--- src/rtl/mar_access_arbiter.sv ---
// mar_access_arbiter: shares the MAR and the memory port between instruction
// fetch and data load/store. One transaction runs at a time through
// IDLE -> LOAD -> ACCESS -> RESP, and all outputs are registered.
// Optional build macro ROUND_ROBIN_EN: when it is defined, simultaneous
// requests alternate between the two requesters. When it is undefined, data
// has fixed priority over fetch.
module mar_access_arbiter #(
    parameter int unsigned ADDR_WIDTH  = 8,
    parameter int unsigned DATA_WIDTH  = 8,
    parameter int unsigned MEM_LATENCY = 1
) (
    input  logic                  clk,
    input  logic                  reset,
    input  logic                  fetch_req,
    input  logic [ADDR_WIDTH-1:0] fetch_addr,
    output logic                  fetch_ack,
    output logic [DATA_WIDTH-1:0] fetch_rdata,
    input  logic                  data_req,
    input  logic                  data_we,
    input  logic [ADDR_WIDTH-1:0] data_addr,
    input  logic [DATA_WIDTH-1:0] data_wdata,
    output logic                  data_ack,
    output logic [DATA_WIDTH-1:0] data_rdata,
    output logic                  mar_load,
    output logic [ADDR_WIDTH-1:0] mar_address_in,
    output logic                  mem_rd,
    output logic                  mem_wr,
    output logic [DATA_WIDTH-1:0] mem_wdata,
    input  logic [DATA_WIDTH-1:0] mem_rdata,
    output logic                  busy
);

    localparam int unsigned CNT_W = 4;

    typedef enum logic [1:0] {
        S_IDLE   = 2'd0,
        S_LOAD   = 2'd1,
        S_ACCESS = 2'd2,
        S_RESP   = 2'd3
    } state_t;

    state_t                r_state;
    state_t                w_next_state;
    logic                  r_gnt_data;
    logic                  r_we;
    logic [ADDR_WIDTH-1:0] r_addr;
    logic [DATA_WIDTH-1:0] r_wdata;
    logic [CNT_W-1:0]      r_cnt;

    logic                  w_any_req;
    logic                  w_pick_data;
    logic                  w_last_access;

    logic                  w_fetch_ack;
    logic [DATA_WIDTH-1:0] w_fetch_rdata;
    logic                  w_data_ack;
    logic [DATA_WIDTH-1:0] w_data_rdata;
    logic                  w_mar_load;
    logic [ADDR_WIDTH-1:0] w_mar_address_in;
    logic                  w_mem_rd;
    logic                  w_mem_wr;
    logic [DATA_WIDTH-1:0] w_mem_wdata;
    logic                  w_busy;

    assign w_any_req     = fetch_req | data_req;
    assign w_last_access = (r_state == S_ACCESS) && (r_cnt == '0);

`ifdef ROUND_ROBIN_EN
    logic r_last_data;

    // On a tie, the requester that was not granted last wins.
    assign w_pick_data = data_req && (!fetch_req || !r_last_data);

    // Last-granted flag; it changes only when a grant is made.
    always_ff @(posedge clk or negedge reset) begin
        if (!reset) begin
            r_last_data <= 1'b1;
        end else if (r_state == S_IDLE && w_any_req) begin
            r_last_data <= w_pick_data;
        end
    end
`else
    // Fixed priority: data always beats fetch.
    assign w_pick_data = data_req;
`endif

    // State register.
    always_ff @(posedge clk or negedge reset) begin
        if (!reset) begin
            r_state <= S_IDLE;
        end else begin
            r_state <= w_next_state;
        end
    end

    // Next-state logic.
    always_comb begin
        w_next_state = r_state;
        case (r_state)
            S_IDLE:   if (w_any_req) w_next_state = S_LOAD;
            S_LOAD:   w_next_state = S_ACCESS;
            S_ACCESS: if (r_cnt == '0) w_next_state = S_RESP;
            S_RESP:   w_next_state = S_IDLE;
            default:  w_next_state = S_IDLE;
        endcase
    end

    // Output logic: next values of the registered outputs, derived from the next state.
    always_comb begin
        w_busy           = (w_next_state != S_IDLE);
        w_mar_load       = 1'b0;
        w_mar_address_in = '0;
        w_mem_rd         = 1'b0;
        w_mem_wr         = 1'b0;
        w_mem_wdata      = '0;
        w_fetch_ack      = 1'b0;
        w_fetch_rdata    = '0;
        w_data_ack       = 1'b0;
        w_data_rdata     = '0;
        // LOAD is entered only from IDLE, so take the address straight from the winner.
        if (w_next_state == S_LOAD) begin
            w_mar_load       = 1'b1;
            w_mar_address_in = w_pick_data ? data_addr : fetch_addr;
        end
        if (w_next_state == S_ACCESS) begin
            w_mem_rd    = !r_we;
            w_mem_wr    = r_we;
            w_mem_wdata = r_wdata;
        end
        // Read data is captured on the edge that closes the final ACCESS cycle.
        if (w_last_access) begin
            if (r_gnt_data) begin
                w_data_ack   = 1'b1;
                w_data_rdata = r_we ? '0 : mem_rdata;
            end else begin
                w_fetch_ack   = 1'b1;
                w_fetch_rdata = mem_rdata;
            end
        end
    end

    // Output registers.
    always_ff @(posedge clk or negedge reset) begin
        if (!reset) begin
            busy           <= 1'b0;
            mar_load       <= 1'b0;
            mar_address_in <= '0;
            mem_rd         <= 1'b0;
            mem_wr         <= 1'b0;
            mem_wdata      <= '0;
            fetch_ack      <= 1'b0;
            fetch_rdata    <= '0;
            data_ack       <= 1'b0;
            data_rdata     <= '0;
        end else begin
            busy           <= w_busy;
            mar_load       <= w_mar_load;
            mar_address_in <= w_mar_address_in;
            mem_rd         <= w_mem_rd;
            mem_wr         <= w_mem_wr;
            mem_wdata      <= w_mem_wdata;
            fetch_ack      <= w_fetch_ack;
            fetch_rdata    <= w_fetch_rdata;
            data_ack       <= w_data_ack;
            data_rdata     <= w_data_rdata;
        end
    end

    // Latch the grant and its request attributes when leaving IDLE.
    always_ff @(posedge clk or negedge reset) begin
        if (!reset) begin
            r_gnt_data <= 1'b0;
            r_we       <= 1'b0;
            r_addr     <= '0;
            r_wdata    <= '0;
        end else if (r_state == S_IDLE && w_any_req) begin
            r_gnt_data <= w_pick_data;
            r_we       <= w_pick_data && data_we;
            r_addr     <= w_pick_data ? data_addr : fetch_addr;
            r_wdata    <= (w_pick_data && data_we) ? data_wdata : '0;
        end
    end

    // Access-length down-counter; it is loaded as ACCESS begins.
    always_ff @(posedge clk or negedge reset) begin
        if (!reset) begin
            r_cnt <= '0;
        end else if (r_state == S_LOAD) begin
            r_cnt <= CNT_W'(MEM_LATENCY - 1);
        end else if (r_state == S_ACCESS && r_cnt != '0) begin
            r_cnt <= r_cnt - CNT_W'(1);
        end
    end

    // Debug visibility of the latched address (mirrors what was sent to the MAR).
    logic [ADDR_WIDTH-1:0] w_cur_addr;
    assign w_cur_addr = r_addr;

endmodule

--- config.mk ---
export PLATFORM = asap7
export DESIGN_NAME = mar_access_arbiter
export DESIGN_NICKNAME = d
export VERILOG_FILES = /design/src/rtl/mar_access_arbiter.sv
export SDC_FILE = /design/constraint.sdc
export NUM_CORES = 1
export LEC_CHECK = 0
export ABC_CLOCK_PERIOD_IN_PS = 220
export BUFFER_PORTS_ARGS = -buffer_cell BUFx3_ASAP7_75t_R
export CAP_MARGIN = 10
export CORE_MARGIN = 1.5
export CORE_UTILIZATION = 50
export CORNER = BC
export CTS_CLUSTER_SIZE = 28
export DETAILED_ROUTE_END_ITERATION = 7
export PLACE_DENSITY_LB_ADDON = 0.1
export SYNTH_ARGS = -nofsm -noshare
export SYNTH_HDL_FRONTEND = slang
export SYNTH_SLANG_ARGS = --single-unit
--- constraint.sdc ---
# times in ps, capacitances in fF
create_clock -name clk -period 220 [get_ports clk]
set_input_delay 11 -clock clk [delete_from_list [all_inputs] [get_ports clk]]
set_output_delay 11 -clock clk [all_outputs]
set_load 0.5 [all_outputs]
==> results.py, run 1 <==
metrics = {
    "floorplanning": {
        "start_util_pct": 52.5,
        "fp.dieW_um": 11.2,
        "io_pins": 75,
        "core_um2": 63.8,
        "die-area_um2": 125,
        "die_h_um": 11.2,
        "rows": 29,
    },
    "routing": {
        "drt-initial-drc-count": 70,
        "num_vias": 2483,
        "firstDrtPassIters": 2,
        "totalWireLength_um": 681,
        "wl_per_cell_um": 1.47,
        "drc": 0,
        "ant_nets": 0,
        "vias_per_cell": 5.35,
    },
    "worst_setup_path": {
        "r2r_end": "mem_wdata[3]$_DFF_PN0_",
        "reg2reg_depth": 3,
        "cp_max_fo": 10,
        "critical_path_arrival_ps": 204,
        "critical_path.cell_chain": "INVx1 > AO211x2 > AND3x1",
        "cp-end-kind": "register",
        "crit_type": "register to register",
        "regToRegStartpoint": "r_state[0]$_DFF_PN0_",
        "reg2reg_slack_ps": 45,
        "crit_slowest_cell": "DFFASRHQNx1",
        "cpPeakStageDelay_ps": 67,
        "cp.required_ps": 249,
        "cp-start-kind": "register",
    },
    "logic_synthesis": {
        "ys_seq_elements": 54,
        "netlist_instances": 207,
        "synth_top_area_share_pct": 61.0,
        "syn_avg_cell_area_um2": 0.162,
        "yosysWarnings": 1,
        "synth_area_um2": 33.5,
        "synth.largest_area_cell": "DFFASRHQNx1",
        "netlist_top_cells_area": "DFFASRHQNx1 (61%), INVx1 (6.9%), AND2x2 (6.8%)",
        "seq_area_frac_synth_pct": 61.0,
        "ys_types": 29,
    },
    "global_routing": {
        "grt_pass1_vias": 2444,
        "track_usage_pct": 7.02,
        "grt_max_degree": 55,
        "gr-total-overflow": 0,
        "grt_pass1_wl_um": 1120,
    },
    "power_and_ir_drop": {
        "clkPwrFrac_pct": 17.5,
        "ir_worst_vdd_mv": 5.96,
        "p_leak_nw": 23.7,
        "p_per_area_mw_per_mm2": 23400,
        "p_comb_share_pct": 42.6,
        "p_int_uw": 763,
        "switchingPower_uw": 390,
        "p_seq_share_pct": 39.9,
        "switching_share_pct": 33.8,
    },
    "clock_network": {
        "cts.clk_slew.worst_paths_ps": 35,
        "cts_setup_buffers": 0,
        "cts_buffers": 5,
        "cts_tree": "built",
        "cts_sinks": 54,
        "insertion_delay_ps": 42,
        "htreeDepth": 2,
        "cts_resized": 0,
        "root_buffer": "BUFx2",
        "cts_buffer_depth": 2,
    },
    "timing": {
        "hold_violations": 0,
        "fmax_mhz": 5710,
        "timing.final.crit_period_ps": 175,
        "fin_crit_sh_pct": 79.6,
        "fin_setup_tns_ps": 0,
        "final.setup_skew_ps": 4.74,
        "drv_slew": 0,
        "relSlewSlack_pct": 43.2,
        "timing.hold.ws_ps": 1.62,
        "setup-violations-final": 0,
        "rsz0062_at_grt": "false",
        "tightest_slew_ps": 182,
    },
    "placement": {
        "placedInstanceArea_um2": 43.3,
        "place_inst": 386,
        "port_buffers": 74,
        "dpl.hpwl_um": 455,
        "gp_congestion": 0.527,
    },
    "finish": {
        "design_area_um2": 49.3,
        "drive_gt1_share_pct": 48.3,
        "final_net_count": 442,
        "n_antenna_cell": 0,
        "fin_util_pct": 77.1,
        "final_cells": 464,
        "area_delta_synth_final_pct": 46.8,
    },
    "hold_path": {
        "hp-start": "mem_rdata[5]",
        "hold_end": "fetch_rdata[5]$_DFF_PN0_",
        "holdPathStages": 4,
        "hold_class": "input port to register",
    },
    "status": {
        "status": "complete, no violations",
    },
    "run": {
        "cap_violations": 0,
    },
}
## cells in the final DEF, fill, tap and decap left out, types with 2 or more instances in the layout
cell type,synthesis,layout
BUFx2,1,75
BUFx3,2,75
DFFASRHQNx1,54,54
TIEHIx1,1,54
INVx1,53,53
AND2x2,26,26
AND3x1,13,13
AO21x1,12,12
AO22x1,9,9
AND2x4,8,8
NAND2x1,3,3
NAND3x1,2,2
OR4x1,2,2
NOR2x1,2,2
OR3x1,2,2
## sequential cells by signal, indices dropped and copies added (netlist names)
signal,count
data_ack,1
fetch_rdata,8
fetch_ack,1
data_rdata,8
busy,1
mem_wr,1
r_we,1
mar_load,1
r_gnt_data,1
mem_wdata,8
mem_rd,1
r_cnt,4
mar_address_in,8
r_state,2
r_wdata,8
## per-layer routing
metal  global-route usage, %  vias to the layer above  wire, um
M2                      14.0                     1301       232
M5                      2.20                        0        31
M4                      3.91                       40        89
M1                         -                      972         -
M3                      14.2                      170       329
M6                         0                        0         0
M7                         0                        -         0
## worst max-delay path: cells and delay by family (launching register included)
kind                   cells  cell delay, ps
buffers and inverters      1              32
AO/OA/AOI/OAI              1              41
flip-flops                 1              67
AND/OR/NAND/NOR            1              20
## area by class of cell
cell class | count | area (um2)
Clock inverter | 1 | 0.0875
Multi-Input combinational cell | 91 | 9.83
Tie cell | 54 | 2.36
Inverter | 54 | 2.38
Clock buffer | 7 | 0.773
Timing Repair Buffer | 145 | 11.7
Fill cell | 320 | 14.6
Sequential cell | 54 | 20.5
Tap cell | 58 | 1.69
## power groups by stage
stage	Sequential [mW]	Combinational (mW)	Clock, mW
after floorplan	0.456	0.335	0
after global placement	0.468	0.436	0
after detailed placement	0.470	0.438	0
after CTS	0.460	0.490	0.202
after global routing	0.466	0.517	0.210
final	0.460	0.491	0.201
## how the worst max path moves through the flow
| stage | slack, ps | from | to |
|---|---|---|---|
| 5_1_grt | 40 | r_state[0]$_DFF_PN0_ | mem_wdata[5]$_DFF_PN0_ |
| 3_5_place_dp | 54 | r_state[0]$_DFF_PN0_ | mem_wdata[4]$_DFF_PN0_ |
| 3_3_place_gp | 55 | r_cnt[2]$_DFFE_PN0P_ | fetch_rdata[6]$_DFF_PN0_ |
| 6_report | 45 | r_state[0]$_DFF_PN0_ | mem_wdata[3]$_DFF_PN0_ |
| 4_1_cts | 47 | r_state[0]$_DFF_PN0_ | mem_wr$_DFF_PN0_ |
| 2_1_floorplan | 68 | r_cnt[1]$_DFFE_PN0P_ | fetch_rdata[0]$_DFF_PN0_ |
## cells in the mapped netlist
| cell type | n |
|---|---|
| AND5x2 | 1 |
| AO21x1 | 12 |
| OR3x1 | 2 |
| OA21x2 | 1 |
| AO22x2 | 1 |
| TIEHIx1 | 1 |
| AO22x1 | 9 |
| DFFASRHQNx1 | 54 |
| OR4x1 | 2 |
| AOI211x1 | 1 |
| INVx2 | 1 |
| BUFx6f | 4 |
| AND3x1 | 13 |
| AND2x2 | 26 |
| BUFx3 | 2 |
| AND3x4 | 1 |
| AND2x4 | 8 |
| AND4x1 | 1 |
| BUFx2 | 1 |
| NOR2x1 | 2 |
| NAND3x1 | 2 |
| NAND2x1 | 3 |
| OAI21x1 | 1 |
| XOR2x2 | 1 |
| INVx1 | 53 |
| AND4x2 | 1 |
| OR5x1 | 1 |
| AO211x2 | 1 |
| OA211x2 | 1 |
## cells by family after synthesis
group                     Yosys count  synth area share (%)
buffers and inverters              61                  9.56
xor gates and xnor gates            1                 0.478
DFF                                54                  61.0
AOI/OAI and AO/OA                  27                  9.30
and+or+nand+nor                    63                  19.5
other                               1                 0.130
## per-stage QoR
step | setup slack (ps) | total power [mW]
after floorplan | 68.2 | 0.791
final | 44.9 | 1.15
after CTS | 46.8 | 1.15
after detailed placement | 53.7 | 0.908
after global routing | 39.9 | 1.19
after global placement | 55.0 | 0.904
## repair_timing
item,in CTS,in global routing
hold buffers,67,3
setup endpoints to repair,0,0
hold endpoints to repair,90,3
Power figures use the tool's default switching activity.
==> run 2, diff against run 1 <==
--- a/config.mk
+++ b/config.mk
@@ -5,7 +5,7 @@
 export SDC_FILE = /design/constraint.sdc
 export NUM_CORES = 1
 export LEC_CHECK = 0
-export ABC_CLOCK_PERIOD_IN_PS = 220
+export ABC_CLOCK_PERIOD_IN_PS = 175
 export BUFFER_PORTS_ARGS = -buffer_cell BUFx3_ASAP7_75t_R
 export CAP_MARGIN = 10
 export CORE_MARGIN = 1.5
==> constraint.sdc (replaced) <==
# times in ps, capacitances in fF
create_clock -name clk -period 175 [get_ports clk]
set_input_delay 8.75 -clock clk [delete_from_list [all_inputs] [get_ports clk]]
set_output_delay 8.75 -clock clk [all_outputs]
set_load 0.5 [all_outputs]
==> results.py, run 2 (synthesis gave the netlist of run 1 again) <==
metrics = {
    "status": {
        "status": "complete, no violations",
    },
    "clock_network": {
        "cts_sinks": 54,
        "cts_buffers": 5,
        "insertion_delay_ps": 43,
        "cts_tree": "built",
        "cts.clk_slew.worst_paths_ps": 35,
        "cts_buffer_depth": 2,
        "root_buffer": "BUFx2",
        "htreeDepth": 2,
    },
    "worst_setup_path": {
        "critical_path.cell_chain": "INVx1 > AND4x2 > AND2x4 > BUFx2",
        "crit_type": "register to register",
        "critical_path_arrival_ps": 202,
        "regToRegStartpoint": "r_state[1]$_DFF_PN0_",
        "crit_slowest_cell": "DFFASRHQNx1",
        "r2r_end": "fetch_rdata[3]$_DFF_PN0_",
        "cp-end-kind": "register",
        "reg2reg_depth": 4,
        "cp_max_fo": 9,
        "crit_path_start": "r_state[1]$_DFF_PN0_",
        "reg2reg_slack_ps": 3,
        "cp-start-kind": "register",
        "cp.required_ps": 205,
        "cpPeakStageDelay_ps": 54,
    },
    "finish": {
        "final_net_count": 455,
        "drive_gt1_share_pct": 49.9,
        "n_antenna_cell": 0,
        "fin_util_pct": 78.7,
        "final_cells": 477,
        "area_delta_synth_final_pct": 49.8,
        "most-common-layout-cells": "BUFx2 (85), BUFx3 (78), DFFASRHQNx1 (54), TIEHIx1 (54), INVx1 (53)",
        "design_area_um2": 50.2,
        "mostFrequentLayoutCell": "BUFx2",
    },
    "routing": {
        "vias_per_cell": 5.35,
        "num_vias": 2554,
        "ant_nets": 0,
        "totalWireLength_um": 678,
        "firstDrtPassIters": 2,
        "wl_per_cell_um": 1.42,
        "wl_m4_um": 83,
        "drt-m2-wl_um": 233,
        "m3_length_um": 327,
        "drt-initial-drc-count": 96,
        "top_layer": "M5",
        "drc": 0,
    },
    "hold_path": {
        "holdPathStages": 4,
        "hold_class": "input port to register",
        "hp-start": "fetch_req",
        "hold_end": "r_state[0]$_DFF_PN0_",
    },
    "placement": {
        "gp_congestion": 0.529,
        "dpl.hpwl_um": 452,
        "dp_slack_ps": 19.4,
        "place_inst": 389,
        "port_buffers": 74,
        "placedInstanceArea_um2": 43.6,
    },
    "timing": {
        "fin_setup_tns_ps": 0,
        "relSlewSlack_pct": 46.2,
        "timing.final.ws_setup_ps": 3.49,
        "final.setup_skew_ps": 4.57,
        "fin_crit_sh_pct": 98.0,
        "fmax_mhz": 5830,
        "setup-violations-final": 0,
        "rsz0062_at_grt": "false",
        "tightest_slew_ps": 172,
        "timing.hold.ws_ps": 6.67,
        "hold_violations": 0,
        "drv_slew": 0,
        "timing.final.crit_period_ps": 172,
    },
    "floorplanning": {
        "fp.dieW_um": 11.2,
        "rows": 29,
        "die-area_um2": 125,
        "io_pins": 75,
        "die_h_um": 11.2,
        "core_um2": 63.8,
        "start_util_pct": 52.5,
    },
    "global_routing": {
        "track_usage_pct": 7.11,
        "grt_pass1_vias": 2609,
        "grt_max_degree": 55,
        "grt_pass1_wl_um": 1160,
        "gr-total-overflow": 0,
    },
    "power_and_ir_drop": {
        "ir_worst_vdd_mv": 10.6,
        "p_leak_nw": 24.6,
        "power_mw": 1.47,
        "p_per_area_mw_per_mm2": 29300,
    },
    "run": {
        "cap_violations": 0,
    },
}
run 2: cell type report:
| class | instances | area [um2] |
|---|---|---|
| Sequential cell | 54 | 20.5 |
| Fill cell | 309 | 13.6 |
| Timing Repair Buffer | 158 | 12.7 |
| Multi-Input combinational cell | 91 | 9.83 |
| Inverter | 54 | 2.38 |
| Tie cell | 54 | 2.36 |
| Tap cell | 58 | 1.69 |
| Clock buffer | 7 | 0.773 |
| Clock inverter | 1 | 0.0875 |
run 2: worst max path at each step:
stage	depth (start not counted)	to	slack [ps]
6_report	4	fetch_rdata[3]$_DFF_PN0_	3
4_1_cts	4	fetch_rdata[1]$_DFF_PN0_	4
5_1_grt	4	fetch_rdata[3]$_DFF_PN0_	0.4
3_5_place_dp	3	fetch_rdata[6]$_DFF_PN0_	19
3_3_place_gp	3	fetch_rdata[4]$_DFF_PN0_	20
2_1_floorplan	4	fetch_rdata[0]$_DFF_PN0_	23
run 2: layer usage:
metal,global-route usage [%],vias up
M7,0,-
M6,0,0
M5,2.37,0
M4,3.32,38
M3,14.4,195
M2,14.7,1323
M1,-,998
run 2: report_power, final:
group / internal, mW / switching, mW
clock network: 0.108 / 0.144
logic: 0.349 / 0.300
registers: 0.521 / 0.0516
run 2: worst max-delay path: cells and delay by family (launching register included):
family	cells	cell delay, ps
and+or+nand+nor	2	66
DFF	1	54
buffers and inverters	2	37
run 2: what timing repair did:
item,CTS,global route
setup endpoints to repair,0,2
setup buffers,0,0
gates resized for setup,0,0
hold endpoints to repair,91,1
hold buffers,79,1
==> run 3, diff against run 2 <==
--- a/config.mk
+++ b/config.mk
@@ -6,13 +6,13 @@
 export NUM_CORES = 1
 export LEC_CHECK = 0
 export ABC_CLOCK_PERIOD_IN_PS = 175
-export BUFFER_PORTS_ARGS = -buffer_cell BUFx3_ASAP7_75t_R
 export CAP_MARGIN = 10
 export CORE_MARGIN = 1.5
 export CORE_UTILIZATION = 50
 export CORNER = BC
 export CTS_CLUSTER_SIZE = 28
 export DETAILED_ROUTE_END_ITERATION = 7
+export DONT_BUFFER_PORTS = 1
 export PLACE_DENSITY_LB_ADDON = 0.1
 export SYNTH_ARGS = -nofsm -noshare
 export SYNTH_HDL_FRONTEND = slang
==> results.py, run 3 (synthesis gave the netlist of run 1 again) <==
metrics = {
    "status": {
        "status": "complete, no violations",
    },
    "routing": {
        "wl_per_cell_um": 1.49,
        "firstDrtPassIters": 3,
        "num_vias": 2313,
        "drt-initial-drc-count": 63,
        "ant_nets": 0,
        "totalWireLength_um": 647,
        "drc": 0,
        "vias_per_cell": 5.32,
    },
    "finish": {
        "n_antenna_cell": 0,
        "design_area_um2": 46.3,
        "mostFrequentLayoutCell": "BUFx2",
        "final_net_count": 413,
        "final_cells": 435,
        "most-common-layout-cells": "BUFx2 (107), DFFASRHQNx1 (54), TIEHIx1 (54)",
        "fin_util_pct": 72.5,
        "area_delta_synth_final_pct": 38.0,
        "drive_gt1_share_pct": 44.3,
    },
    "placement": {
        "place_inst": 318,
        "placedInstanceArea_um2": 37.3,
        "port_buffers": 0,
        "dpl.hpwl_um": 432,
        "gp_congestion": 0.535,
    },
    "power_and_ir_drop": {
        "p_leak_nw": 20.9,
        "ir_worst_vdd_mv": 9.79,
        "p_per_area_mw_per_mm2": 31000,
    },
    "worst_setup_path": {
        "cpPeakStageDelay_ps": 59,
        "crit_slowest_cell": "DFFASRHQNx1",
        "cp-end-kind": "register",
        "regToRegStartpoint": "r_state[0]$_DFF_PN0_",
        "crit_type": "register to register",
        "cp_top_family": "simple AND/OR/NAND/NOR gates",
        "critical_path.cell_chain": "AND2x2 > AND4x2 > BUFx3 > AND2x4",
        "critical_path_arrival_ps": 201,
        "r2r_end": "fetch_rdata[4]$_DFF_PN0_",
        "reg2reg_slack_ps": 6,
        "critical_path.endpoint": "fetch_rdata[4]$_DFF_PN0_",
        "cp_max_fo": 9,
        "worst-path-buf-inv": 1,
        "path_depth": 4,
        "reg2reg_depth": 4,
        "crit_path_start": "r_state[0]$_DFF_PN0_",
        "cp-start-kind": "register",
        "cp.required_ps": 207,
    },
    "clock_network": {
        "cts_resized": 0,
        "cts_buffer_depth": 2,
        "cts_sinks": 54,
        "htreeDepth": 2,
        "root_buffer": "BUFx2",
        "insertion_delay_ps": 43,
        "cts.clk_slew.worst_paths_ps": 34,
        "cts_tree": "built",
        "cts_buffers": 5,
    },
    "floorplanning": {
        "io_pins": 75,
        "die-area_um2": 125,
        "core_um2": 63.8,
        "rows": 29,
        "fp.dieW_um": 11.2,
        "start_util_pct": 52.5,
        "die_h_um": 11.2,
    },
    "timing": {
        "drv_slew": 0,
        "relSlewSlack_pct": 48.3,
        "rsz0062_at_grt": "false",
        "tightest_slew_ps": 165,
        "final.setup_skew_ps": 4.45,
        "fmax_mhz": 5920,
        "setup-violations-final": 0,
        "fin_crit_sh_pct": 96.5,
        "hold_violations": 0,
        "timing.hold.ws_ps": 3.10,
        "timing.final.crit_period_ps": 169,
        "fin_setup_tns_ps": 0,
    },
    "global_routing": {
        "grt_pass1_vias": 2319,
        "gr-total-overflow": 0,
        "grt_pass1_wl_um": 1030,
        "track_usage_pct": 6.41,
        "grt_max_degree": 55,
    },
    "run": {
        "cap_violations": 0,
    },
    "hold_path": {
        "hold_class": "input port to register",
    },
}
-- run 3: per-stage QoR --
stage               worst slack, ps  power (mW)
floorplan                      23.2       0.994
global placement               19.4        1.02
detailed placement             18.1        1.03
CTS                            4.27        1.41
global route                   2.72        1.49
finish                         6.16        1.44
-- run 3: what timing repair did --
action	in CTS	in global routing
endpoints found under the hold margin	91	2
setup buffers	0	7
hold buffers	100	2
endpoints found under the setup margin	0	1
-- run 3: metal layers --
layer / GRT usage (%) / wire, um / vias up
M7: 0 / 0 / -
M6: 0 / 0 / 0
M5: 2.40 / 37 / 0
M4: 3.58 / 71 / 38
M3: 13.1 / 317 / 124
M2: 12.4 / 220 / 1237
M1: - / - / 914
-- run 3: final cells by class --
class                   count  area [um2]
tie cells                  54        2.36
clock inverters             1      0.0729
inverters                  54        2.38
clock buffers               7       0.831
fillers                   331        17.6
well taps                  58        1.69
repair buffers            116        8.66
flip-flops and latches     54        20.5
multi-input cells          91        9.83
-- run 3: worst min-delay path by stage --
stage                       from                      end  slack [ps]  depth (start not counted)
floorplan                  reset           busy$_DFF_PN0_          -8                          0
global placement           reset  data_rdata[1]$_DFF_PN0_          -4                          0
detailed placement         reset     r_cnt[2]$_DFFE_PN0P_          -5                          0
CTS                 mem_rdata[1]  data_rdata[1]$_DFF_PN0_        0.02                          4
global route        mem_rdata[3]  data_rdata[3]$_DFF_PN0_         0.8                          4
finish              mem_rdata[3]  data_rdata[3]$_DFF_PN0_           3                          4
-- run 3: worst min-delay path: stages --
cell and delay, ps:
BUFx2 11, BUFx2 12, BUFx2 14, AND2x2 15
-- run 3: where the power goes --
group / total [mW] / switching [mW] / internal [mW]
sequential: 0.573 / 0.0515 / 0.521
clock: 0.266 / 0.145 / 0.121
combinational: 0.598 / 0.289 / 0.309
total: 1.44 / 0.485 / 0.951
